$ cat src/rtl/frame_fetch_pkg.sv
// Frame-fetch geometry constants and the router's frame-state encoding.
// Shared by the pixel-group router and its per-channel FIFOs.
package frame_fetch_pkg;

   localparam int FRAME_ROW_CNUM  = 30;
   localparam int CELL_ROW_PNUM   = 8;
   localparam int FRAME_COL_PGNUM = 10;
   localparam int FRAME_PGNUM     = FRAME_ROW_CNUM * CELL_ROW_PNUM * FRAME_COL_PGNUM;

   typedef enum logic [1:0] {
      ST_IDLE  = 2'd0,
      ST_ROUTE = 2'd1,
      ST_DROP  = 2'd2
   } rt_state_t;

endpackage

$ cat src/rtl/pgroup_fifo.sv
// First-word fall-through FIFO with registered full/empty flags.
// Holds one channel's {last, pixel group} entries.
module pgroup_fifo #(
   parameter int W     = 257,
   parameter int DEPTH = 4
) (
   input  logic         clk,
   input  logic         rst_n,
   input  logic         push,
   input  logic [W-1:0] wr_data,
   input  logic         pop,
   output logic [W-1:0] rd_data,
   output logic         full,
   output logic         empty
);
   import frame_fetch_pkg::*;

   localparam int AW = (DEPTH > 1) ? $clog2(DEPTH) : 1;

   logic [W-1:0]  mem [DEPTH];
   logic [AW-1:0] wr_ptr, rd_ptr;
   logic [AW:0]   count, count_nxt;
   logic          do_push, do_pop;

   assign do_push = push && !full;
   assign do_pop  = pop && !empty;
   assign rd_data = mem[rd_ptr];

   always_comb begin
      count_nxt = count;
      if (do_push && !do_pop)
         count_nxt = count + (AW+1)'(1);
      else if (do_pop && !do_push)
         count_nxt = count - (AW+1)'(1);
   end

   // Flags come from the next count so they are registered yet exact.
   always_ff @(posedge clk or negedge rst_n) begin
      if (!rst_n) begin
         wr_ptr <= '0;
         rd_ptr <= '0;
         count  <= '0;
         full   <= 1'b0;
         empty  <= 1'b1;
      end else begin
         if (do_push) wr_ptr <= wr_ptr + AW'(1);
         if (do_pop)  rd_ptr <= rd_ptr + AW'(1);
         count <= count_nxt;
         full  <= (count_nxt == (AW+1)'(DEPTH));
         empty <= (count_nxt == '0);
      end
   end

   always_ff @(posedge clk) begin
      if (do_push) mem[wr_ptr] <= wr_data;
   end

endmodule

$ cat src/rtl/axis_pgroup_router.sv
// Routes AXI-Stream pixel-group frames to per-processor channel FIFOs,
// locking each frame to one channel and checking frame length.
module axis_pgroup_router #(
   parameter int IP_AMT      = 4,
   parameter int DATA_W      = 256,
   parameter int TDEST_W     = (IP_AMT > 1) ? $clog2(IP_AMT) : 1,
   parameter int FIFO_DEPTH  = 4,
   parameter int FRAME_PGNUM = frame_fetch_pkg::FRAME_PGNUM,
   parameter int PGCNT_W     = $clog2(FRAME_PGNUM)
) (
   input  logic                     s_aclk,
   input  logic                     s_aresetn,
   input  logic                     mode_i,
   input  logic [TDEST_W-1:0]       s_tdest_i,
   input  logic [DATA_W-1:0]        s_tdata_i,
   input  logic                     s_tlast_i,
   input  logic                     s_tvalid_i,
   output logic                     s_tready_o,
   output logic [IP_AMT*DATA_W-1:0] pgroup_o,
   output logic [IP_AMT-1:0]        pgroup_valid_o,
   input  logic [IP_AMT-1:0]        pgroup_ready_i,
   output logic [IP_AMT-1:0]        frame_done_o,
   output logic                     frame_err_o
);
   import frame_fetch_pkg::*;

   rt_state_t          state_q, state_d;
   logic [TDEST_W-1:0] dest_q, dest_d, rr_ptr_q, rr_ptr_d, cur_dest;
   logic               mode_q, mode_d, cur_mode;
   logic [PGCNT_W-1:0] pg_cnt_q, pg_cnt_d;
   logic               dest_err, drop_now, tgt_full, accept;
   logic               cnt_end, frame_end, len_err;
   logic [DATA_W:0]    push_word;
   logic [IP_AMT-1:0]  fifo_full, fifo_empty, push, pop;
   logic [DATA_W:0]    fifo_rd [IP_AMT];

   // In IDLE the beat on the bus decides the channel; afterwards the lock holds.
   always_comb begin
      cur_dest = dest_q;
      cur_mode = mode_q;
      dest_err = 1'b0;
      if (state_q == ST_IDLE) begin
         cur_mode = mode_i;
         cur_dest = mode_i ? rr_ptr_q : s_tdest_i;
         dest_err = !mode_i && (32'(s_tdest_i) >= IP_AMT);
      end
      drop_now = (state_q == ST_DROP) || dest_err;
      tgt_full = 1'b0;
      for (int ch = 0; ch < IP_AMT; ch++)
         if (cur_dest == TDEST_W'(ch)) tgt_full = fifo_full[ch];
      s_tready_o  = s_aresetn && (drop_now || !tgt_full);
      accept      = s_tvalid_i && s_tready_o;
      cnt_end     = (pg_cnt_q == PGCNT_W'(FRAME_PGNUM - 1));
      frame_end   = s_tlast_i || cnt_end;
      len_err     = s_tlast_i ^ cnt_end;
      frame_err_o = accept && (dest_err || len_err);
      push_word   = {frame_end, s_tdata_i};
      for (int ch = 0; ch < IP_AMT; ch++)
         push[ch] = accept && !drop_now && (cur_dest == TDEST_W'(ch));
   end

   always_comb begin
      state_d  = state_q;
      dest_d   = dest_q;
      mode_d   = mode_q;
      pg_cnt_d = pg_cnt_q;
      rr_ptr_d = rr_ptr_q;
      if (accept) begin
         if (state_q == ST_IDLE) begin
            dest_d = cur_dest;
            mode_d = cur_mode;
         end
         if (frame_end) begin
            state_d  = ST_IDLE;
            pg_cnt_d = '0;
            if (!drop_now && cur_mode)
               rr_ptr_d = (rr_ptr_q == TDEST_W'(IP_AMT - 1)) ? '0 : rr_ptr_q + TDEST_W'(1);
         end else begin
            pg_cnt_d = pg_cnt_q + PGCNT_W'(1);
            if (state_q == ST_IDLE)
               state_d = drop_now ? ST_DROP : ST_ROUTE;
         end
      end
   end

   always_ff @(posedge s_aclk or negedge s_aresetn) begin
      if (!s_aresetn) begin
         state_q  <= ST_IDLE;
         dest_q   <= '0;
         mode_q   <= 1'b0;
         pg_cnt_q <= '0;
         rr_ptr_q <= '0;
      end else begin
         state_q  <= state_d;
         dest_q   <= dest_d;
         mode_q   <= mode_d;
         pg_cnt_q <= pg_cnt_d;
         rr_ptr_q <= rr_ptr_d;
      end
   end

   // Output data is zeroed while a channel is empty so the bus is quiet.
   for (genvar ch = 0; ch < IP_AMT; ch++) begin : g_ch
      pgroup_fifo #(
         .W     (DATA_W + 1),
         .DEPTH (FIFO_DEPTH)
      ) u_fifo (
         .clk     (s_aclk),
         .rst_n   (s_aresetn),
         .push    (push[ch]),
         .wr_data (push_word),
         .pop     (pop[ch]),
         .rd_data (fifo_rd[ch]),
         .full    (fifo_full[ch]),
         .empty   (fifo_empty[ch])
      );
      assign pgroup_valid_o[ch] = !fifo_empty[ch];
      assign pop[ch]            = !fifo_empty[ch] && pgroup_ready_i[ch];
      assign frame_done_o[ch]   = pop[ch] && fifo_rd[ch][DATA_W];
      assign pgroup_o[(ch+1)*DATA_W-1 -: DATA_W] =
         fifo_empty[ch] ? '0 : fifo_rd[ch][DATA_W-1:0];
   end

endmodule

$ cat config.mk
export PLATFORM = ihp-sg13g2
export DESIGN_NAME = axis_pgroup_router
export DESIGN_NICKNAME = d
export VERILOG_FILES = /design/src/rtl/frame_fetch_pkg.sv /design/src/rtl/pgroup_fifo.sv /design/src/rtl/axis_pgroup_router.sv
export SDC_FILE = /design/constraint.sdc
export NUM_CORES = 2
export LEC_CHECK = 0
export BUFFER_PORTS_ARGS = -buffer_cell sg13g2_buf_2
export CAP_MARGIN = 20
export CORE_ASPECT_RATIO = 2
export CORE_MARGIN = 30
export CORE_UTILIZATION = 50
export CTS_CLUSTER_DIAMETER = 120
export DETAILED_ROUTE_END_ITERATION = 16
export GPL_TIMING_DRIVEN = 1
export PLACE_DENSITY_LB_ADDON = 0.25
export SYNTH_ARGS = -nofsm -noshare
export SYNTH_HDL_FRONTEND = slang
export SYNTH_MEMORY_MAX_BITS = 65536
export SYNTH_SLANG_ARGS = --single-unit
$ cat constraint.sdc
create_clock -name s_aclk -period 1.61 [get_ports s_aclk]
set_clock_uncertainty 0.1 [all_clocks]
set_input_delay 0.161 -clock s_aclk [delete_from_list [all_inputs] [get_ports s_aclk]]
set_output_delay 0.161 -clock s_aclk [all_outputs]
set_load 0.01 [all_outputs]
# Word-level counts from Yosys, hierarchy flattened
# Memory sizes are Yosys's and may differ from the RTL's.
# Cells that the tools add are included.
dict set report op_classes {
  mul 0
  reduce_logical 63
  div 0
  mux 32
  bitwise 1
  n_eq_ne 10
  n_shift 0
  add_sub_neg 18
  magnitude_cmp 0
}
# cell count
set ops {}
lappend ops {{$mux W256} 4}
lappend ops {{$logic_and A1 B1 Y1} 33}
lappend ops {{$mux W3} 8}
lappend ops {{$add A2 B1 Y2 const B} 9}
lappend ops {{$logic_not A1 Y1} 18}
lappend ops {{$mux W1} 13}
lappend ops {{$add A12 B1 Y12 const B} 1}
lappend ops {{$add A3 B1 Y3 const B} 4}
lappend ops {{$eq A12 B12 Y1 const B} 1}
lappend ops {{$eq A3 B3 Y1 const B} 4}
lappend ops {{$logic_not A3 Y1} 4}
lappend ops {{$mux W12} 1}
lappend ops {{$mux W2} 6}
lappend ops {{$sub A3 B1 Y3 const B} 4}
lappend ops {{$eq A2 B2 Y1 const B} 4}
lappend ops {{$logic_not A2 Y1} 2}
lappend ops {{$reduce_and A2 Y1} 2}
lappend ops {{$reduce_and A3 Y1} 1}
lappend ops {{$eq A2 B1 Y1 const B} 1}
lappend ops {{$logic_or A1 B1 Y1} 2}
lappend ops {{$reduce_bool A2 Y1} 1}
lappend ops {{$xor A1 B1 Y1} 1}
dict set report totals {
  wordCells 153
  output_inout_bits 1034
  ram_bits 4112
  input_bits 267
  mem_count 4
  latchBits 0
  regBits 55
  romBits 0
}
# name depth width rd rd_clocked_by_memory_dff write_ports line_no
set memory_table {}
lappend memory_table {{g_ch[0].u_fifo.mem} 4 257 1 0 1 pgroup_fifo.sv:20} ;# logic [W-1:0] mem [DEPTH];
lappend memory_table {{g_ch[1].u_fifo.mem} 4 257 1 0 1 pgroup_fifo.sv:20}
lappend memory_table {{g_ch[2].u_fifo.mem} 4 257 1 0 1 pgroup_fifo.sv:20}
lappend memory_table {{g_ch[3].u_fifo.mem} 4 257 1 0 1 pgroup_fifo.sv:20}

# Longest topological paths before layout
dict set report logic_depth {
  depth_word 19
  ltp_mapped 12
  depth_no_buf 6
}

# Hierarchy
# A second synthesis with hierarchy kept.
dict set report unflattened {
  hier_cells 11469
  hier_area_um2 345437.7
}
# mod cells_each seq_area_each_um2 area_per_inst_um2 n_inst
set by_module_without_submodules {}
lappend by_module_without_submodules {{pgroup_fifo at g_ch[1].u_fifo ...} 2544 50801.4 83239.1 2}
lappend by_module_without_submodules {{pgroup_fifo at g_ch[0].u_fifo} 2544 50801.4 83282.7 1}
lappend by_module_without_submodules {{pgroup_fifo at g_ch[3].u_fifo} 2544 50801.4 83260.9 1}
lappend by_module_without_submodules {axis_pgroup_router 1293 930.8 12415.9 1}

# Least setup slack after synthesis
# OpenSTA, ideal clock, no wires.
dict set report synth_path {
  kind {register to register}
  start {register state_q[0]}
  end {memory g_ch[0].u_fifo.mem[1][100]}
  period_less_slack_ns 1.650
  required_ns 1.392
  arrival_ns 1.432
  stages_incl_launch_ff 12
  path_buffers 6
  slack_ns -0.040
  setup_ns 0.118
  path_cell_list {dfrbpq_1 buf_8 nor2_2 mux2_1 buf_8 nor4_2 buf_8 nand3b_1 buf_8 buf_16 buf_16 mux2_1}
}
dict set report synth_via {
  elab_chain_len 16
  elab_cells_between_ends 21
  classes_between {eq/ne (4); mux (7); reduce/logical (10)}
}
# element line_no
set synth_rtl {}
lappend synth_rtl {{from (decl)} axis_pgroup_router.sv:27} ;# rt_state_t state_q, state_d;
lappend synth_rtl {{from (signal assigned)} axis_pgroup_router.sv:94} ;# state_q <= state_d;
lappend synth_rtl {{$logic_not A2 Y1} axis_pgroup_router.sv:42} ;# if (state_q == ST_IDLE) begin
lappend synth_rtl {{$mux W2} axis_pgroup_router.sv:42}
lappend synth_rtl {{$logic_not A2 Y1} {axis_pgroup_router.sv:50, axis_pgroup_router.sv:59}}
lappend synth_rtl {{$mux W1 (4 in series)} axis_pgroup_router.sv:50} ;# if (cur_dest == TDEST_W'(ch)) tgt_full = fifo_full[ch];
lappend synth_rtl {{$logic_not A1 Y1} axis_pgroup_router.sv:51} ;# s_tready_o = s_aresetn && (drop_now || !tgt_full);
lappend synth_rtl {{$logic_or A1 B1 Y1} axis_pgroup_router.sv:51}
lappend synth_rtl {{$logic_and A1 B1 Y1} axis_pgroup_router.sv:51}
lappend synth_rtl {{$logic_and A1 B1 Y1} axis_pgroup_router.sv:52} ;# accept = s_tvalid_i && s_tready_o;
lappend synth_rtl {{$logic_and A1 B1 Y1} axis_pgroup_router.sv:59} ;# push[ch] = accept && !drop_now && (cur_dest == TDEST_W'(ch));
lappend synth_rtl {{$logic_and A1 B1 Y1 (*)} axis_pgroup_router.sv:59}
lappend synth_rtl {{$logic_and A1 B1 Y1 (*)} pgroup_fifo.sv:25} ;# assign do_push = push && !full;
lappend synth_rtl {{$mux W1 (*)} pgroup_fifo.sv:55} ;# if (do_push) mem[wr_ptr] <= wr_data;
lappend synth_rtl {{$mux W1 (not written as such) (*)} pgroup_fifo.sv:55}
lappend synth_rtl {{to (decl)} pgroup_fifo.sv:20}
# Every way passes the cells marked *; elsewhere a longest branch is shown, timed or not.

# Worst setup path in the final report
dict set report layout_path {
  start {input port mode_i}
  end {memory g_ch[0].u_fifo.mem[2][47]}
}
dict set report layout_via {
  elab_chain_len 16
  elab_cells_between_ends 19
  classes_between {eq/ne (3); mux (8); reduce/logical (8)}
}
# element line_no
set layout_rtl {}
lappend layout_rtl {{from (decl)} axis_pgroup_router.sv:13} ;# input logic mode_i,
lappend layout_rtl {{$mux W2 (*)} axis_pgroup_router.sv:44} ;# cur_dest = mode_i ? rr_ptr_q : s_tdest_i;
lappend layout_rtl {{$mux W2 (*)} axis_pgroup_router.sv:42}
lappend layout_rtl {{$logic_not A2 Y1} {axis_pgroup_router.sv:50, axis_pgroup_router.sv:59}}
lappend layout_rtl {{$mux W1 (4 in series)} axis_pgroup_router.sv:50}
lappend layout_rtl {{$logic_not A1 Y1} axis_pgroup_router.sv:51}
lappend layout_rtl {{$logic_or A1 B1 Y1} axis_pgroup_router.sv:51}
lappend layout_rtl {{$logic_and A1 B1 Y1} axis_pgroup_router.sv:51}
lappend layout_rtl {{$logic_and A1 B1 Y1} axis_pgroup_router.sv:52}
lappend layout_rtl {{$logic_and A1 B1 Y1} axis_pgroup_router.sv:59}
lappend layout_rtl {{$logic_and A1 B1 Y1 (*)} axis_pgroup_router.sv:59}
lappend layout_rtl {{$logic_and A1 B1 Y1 (*)} pgroup_fifo.sv:25}
lappend layout_rtl {{$mux W1 (*)} pgroup_fifo.sv:55}
lappend layout_rtl {{$mux W1 (not written as such) (*)} pgroup_fifo.sv:55}
# Marks and branches as above.

==> reports/metrics.yaml <==
grt:
  grt_max_degree: 17
  grt_pass1_vias: 126800
  grt_pass1_wl_mm: 1179
  grt_antenna_before_repair: 28
  grtUsageTotal_pct: 12.98
  grt_overflow_total: 0
outcome:
  status: "complete, but fails checks"
  violations: "fanout limit, setup timing"
sta:
  final_max_slew_viol_count: 0
  finalHoldViolCount: 0
  drv_fanout: 10
  timing.slew.headroom_pct: 81.57
  max_freq_ghz: 0.4540
  tightest_slew_ns: 0.4622
  period_share_pct: 136.8
  rsz0062_at_grt: "yes"
  setup_ws_ns: -0.5927
  finalCriticalPeriod_ns: 2.203
  setup_violations: 5175
placement:
  gp_congestion: 0.5890
  dpl.hpwl_mm: 665.4
  place_area_sq_um: 403600
  io_buffers: 1300
synth:
  synth_seq_cells: 4167
  synth_area_sq_um: 351900
  synth_top_cell_by_area: "dfrbpq_1"
  synth_ff_type: "dfrbpq_1"
  syn_area_per_cell_sq_um: 29.28
  synth_top_area_share_pct: 58.01
  synth_area_leaders: "dfrbpq_1 58%, mux2_1 21%, mux4_1 11%"
  ys_warn_count: 1
  syn_inst: 12020
  ys_types: 38
  seq_area_frac_synth_pct: 58.01
setup_path:
  startpoint_type: "primary input"
  cp_data_arrival_time_ns: 2.52
  required_ns: 1.93
  critical_path.max_fanout: 8
  worstSetupEndpointType: "flip-flop"
  max_stage_delay_ns: 0.44
  crit_chain: "buf_2 -> dlygate4sd3_1 -> mux2_2 -> mux2_2 -> buf_8 -> buf_1 -> nor4_2 -> nand3_1 -> buf_2 -> buf_2 -> buf_1 -> mux2_1"
  cpMostUsedCell: "buf_2"
  cp_slowest_cell: "dlygate4sd3_1"
  crit_type: "primary input to flip-flop"
cells_and_area:
  fin_util_pct: 65.43
  multi_input_area_sq_um: 125900
  nNetsFinal: 19990
  layout_commonest_cell: "dfrbpq_1"
  final_cell_mix: "4154 x dfrbpq_1, 4112 x tiehi, 4107 x mux2_1"
  num-fill-cells: 29410
  seq_area_sq_um: 204200
  stdcell_area_sq_um: 458900
  areaGrowthSynthToFinish_pct: 30.41
  layout-drive-gt1-share_pct: 18.18
die:
  core-area_sq_um: 701400
  nWellTaps: 0
  start_util_pct: 50.17
  die_area_sq_um: 814100
  rows: 313
  dieWidth_microns: 653.2
  die_h_mm: 1.246
  ios: 1301
clocking:
  numClockSinks: 4167
  cts_tree: "built"
  cts_buffer_depth: 4
  cts_buffers: 660
  clk_latency_ns: 0.54
  htree_levels: 7
  cts_root_buf: "buf_16"
  clk_pin_slew_ns: 0.02
route:
  drtIter0Drc: 6386
  drt_first_pass_iters: 5
  drt-wirelength-per-cell_microns: 42.95
  wl_mm: 852.7
  vias: 117600
  postRouteAntennaNets: 0
  vias_per_cell: 5.923
  drc: 0
pwr:
  ir_worst_vdd_uv: 48680
  p_leak_nw: 19610
  power_density_nw_per_um2: 1006
run:
  maxCapViolCount: 0
hold_path:
  hp-class: "flip-flop to flip-flop"
[worst paths after layout]
kind / from / endpoint / slack (ns) / depth (start not counted)
max in group asynchronous: s_aresetn / g_ch[0].u_fifo.rd_ptr[0] / 0 / 7
min in group asynchronous: s_aresetn / pg_cnt_q[3] / 0.34 / 3
worst max register to register: state_q[1] / g_ch[1].u_fifo.mem[0][205] / -0.58 / 11
worst max-delay path: mode_i / g_ch[0].u_fifo.mem[2][47] / -0.59 / 12
worst min register to register: g_ch[2].u_fifo.count[0] / g_ch[2].u_fifo.count[0] / 0.18 / 1
worst min-delay path: g_ch[2].u_fifo.count[0] / g_ch[2].u_fifo.count[0] / 0.18 / 1
[per-stage QoR]
step                std cells  setup slack (ns)  hold slack (ns)  power (mW)  TNS [ns]
floorplan               16130          -0.03242           0.1559       288.0    -24.22
global placement        18290           -0.7135           0.1720       343.7  -1802.87
detailed placement      18290           -0.9031           0.1713       345.4  -1863.61
CTS                     19740           -0.9213          -0.3726       456.7  -2244.63
global route            19840           -0.9622        0.0008236       476.9  -2600.40
finish                  19850           -0.5927           0.1783       461.7  -1636.78
[worst max-delay path: cells and delay by family]
kind / cells / cell delay (ns)
mux: 3 / 0.59
simple gates: 2 / 0.52
buf+inv: 7 / 1.25
[cell families (layout without fill, tap and decap cells)]
family          Yosys count  count (layout)  synth area share (%)
compound gates           71              71                0.2082
xor+xnor                 30              30                0.1238
buf+inv                1439            5151                 6.266
mux                    5141            5141                 32.34
flops                  4167            4167                 58.01
simple gates           1170            1170                 3.046
other cells               1            4123              0.002063
[area by class of cell]
type / count / area share, %
Antenna cell: 11 / 0.01305
Timing Repair Buffer: 4341 / 13.83
Tie cell: 4112 / 6.503
Multi-Input combinational cell: 6412 / 27.43
Clock inverter: 4 / 0.005140
Clock buffer: 779 / 7.700
Inverter: 27 / 0.03242
Sequential cell: 4167 / 44.49
[cell usage after synthesis, types with 14 or more instances]
cell type,instances
mux4_1,1028
o21ai_1,21
buf_2,101
nor2_1,22
buf_4,28
a21oi_1,23
buf_16,165
and2_1,1034
inv_1,27
buf_1,813
nand2_1,30
mux2_1,4111
dfrbpq_1,4167
buf_8,305
xnor2_1,26
a21o_1,14
[metal layers]
| metal | global-route usage [%] | wire [microns] | up-vias |
|---|---|---|---|
| Metal4 | 0.5736 | 22960 | 36 |
| Metal3 | 20.71 | 375500 | 1963 |
| Metal2 | 31.59 | 454100 | 56140 |
| Metal1 | - | - | 59440 |
| Metal5 | 0 | 168 | - |
[report_power, final]
part / switching [mW] / internal, mW
Clock: 33.8 / 70.1
Sequential: 14.6 / 197
Combinational: 59.6 / 86.9
Total: 108 / 354
[flip-flops by register name, summed over array words and instances, names as in the netlist]
name / count
rr_ptr_q: 2
dest_q: 2
g_ch.u_fifo.rd_ptr: 8
g_ch.u_fifo.mem: 4112
pg_cnt_q: 12
state_q: 2
g_ch.u_fifo.count: 12
g_ch.u_fifo.full: 4
mode_q: 1
g_ch.u_fifo.empty: 4
g_ch.u_fifo.wr_ptr: 8
[timing repair]
item                                    4_1_cts  5_1_grt
hold buffers                                589        6
setup buffers                                76      113
endpoints found under the setup margin     5157     5184
gates resized for setup                     413      396
hold endpoints to repair                   4171       15
pin swaps                                   119      106
No activity file was read; power rests on OpenSTA's default activity.
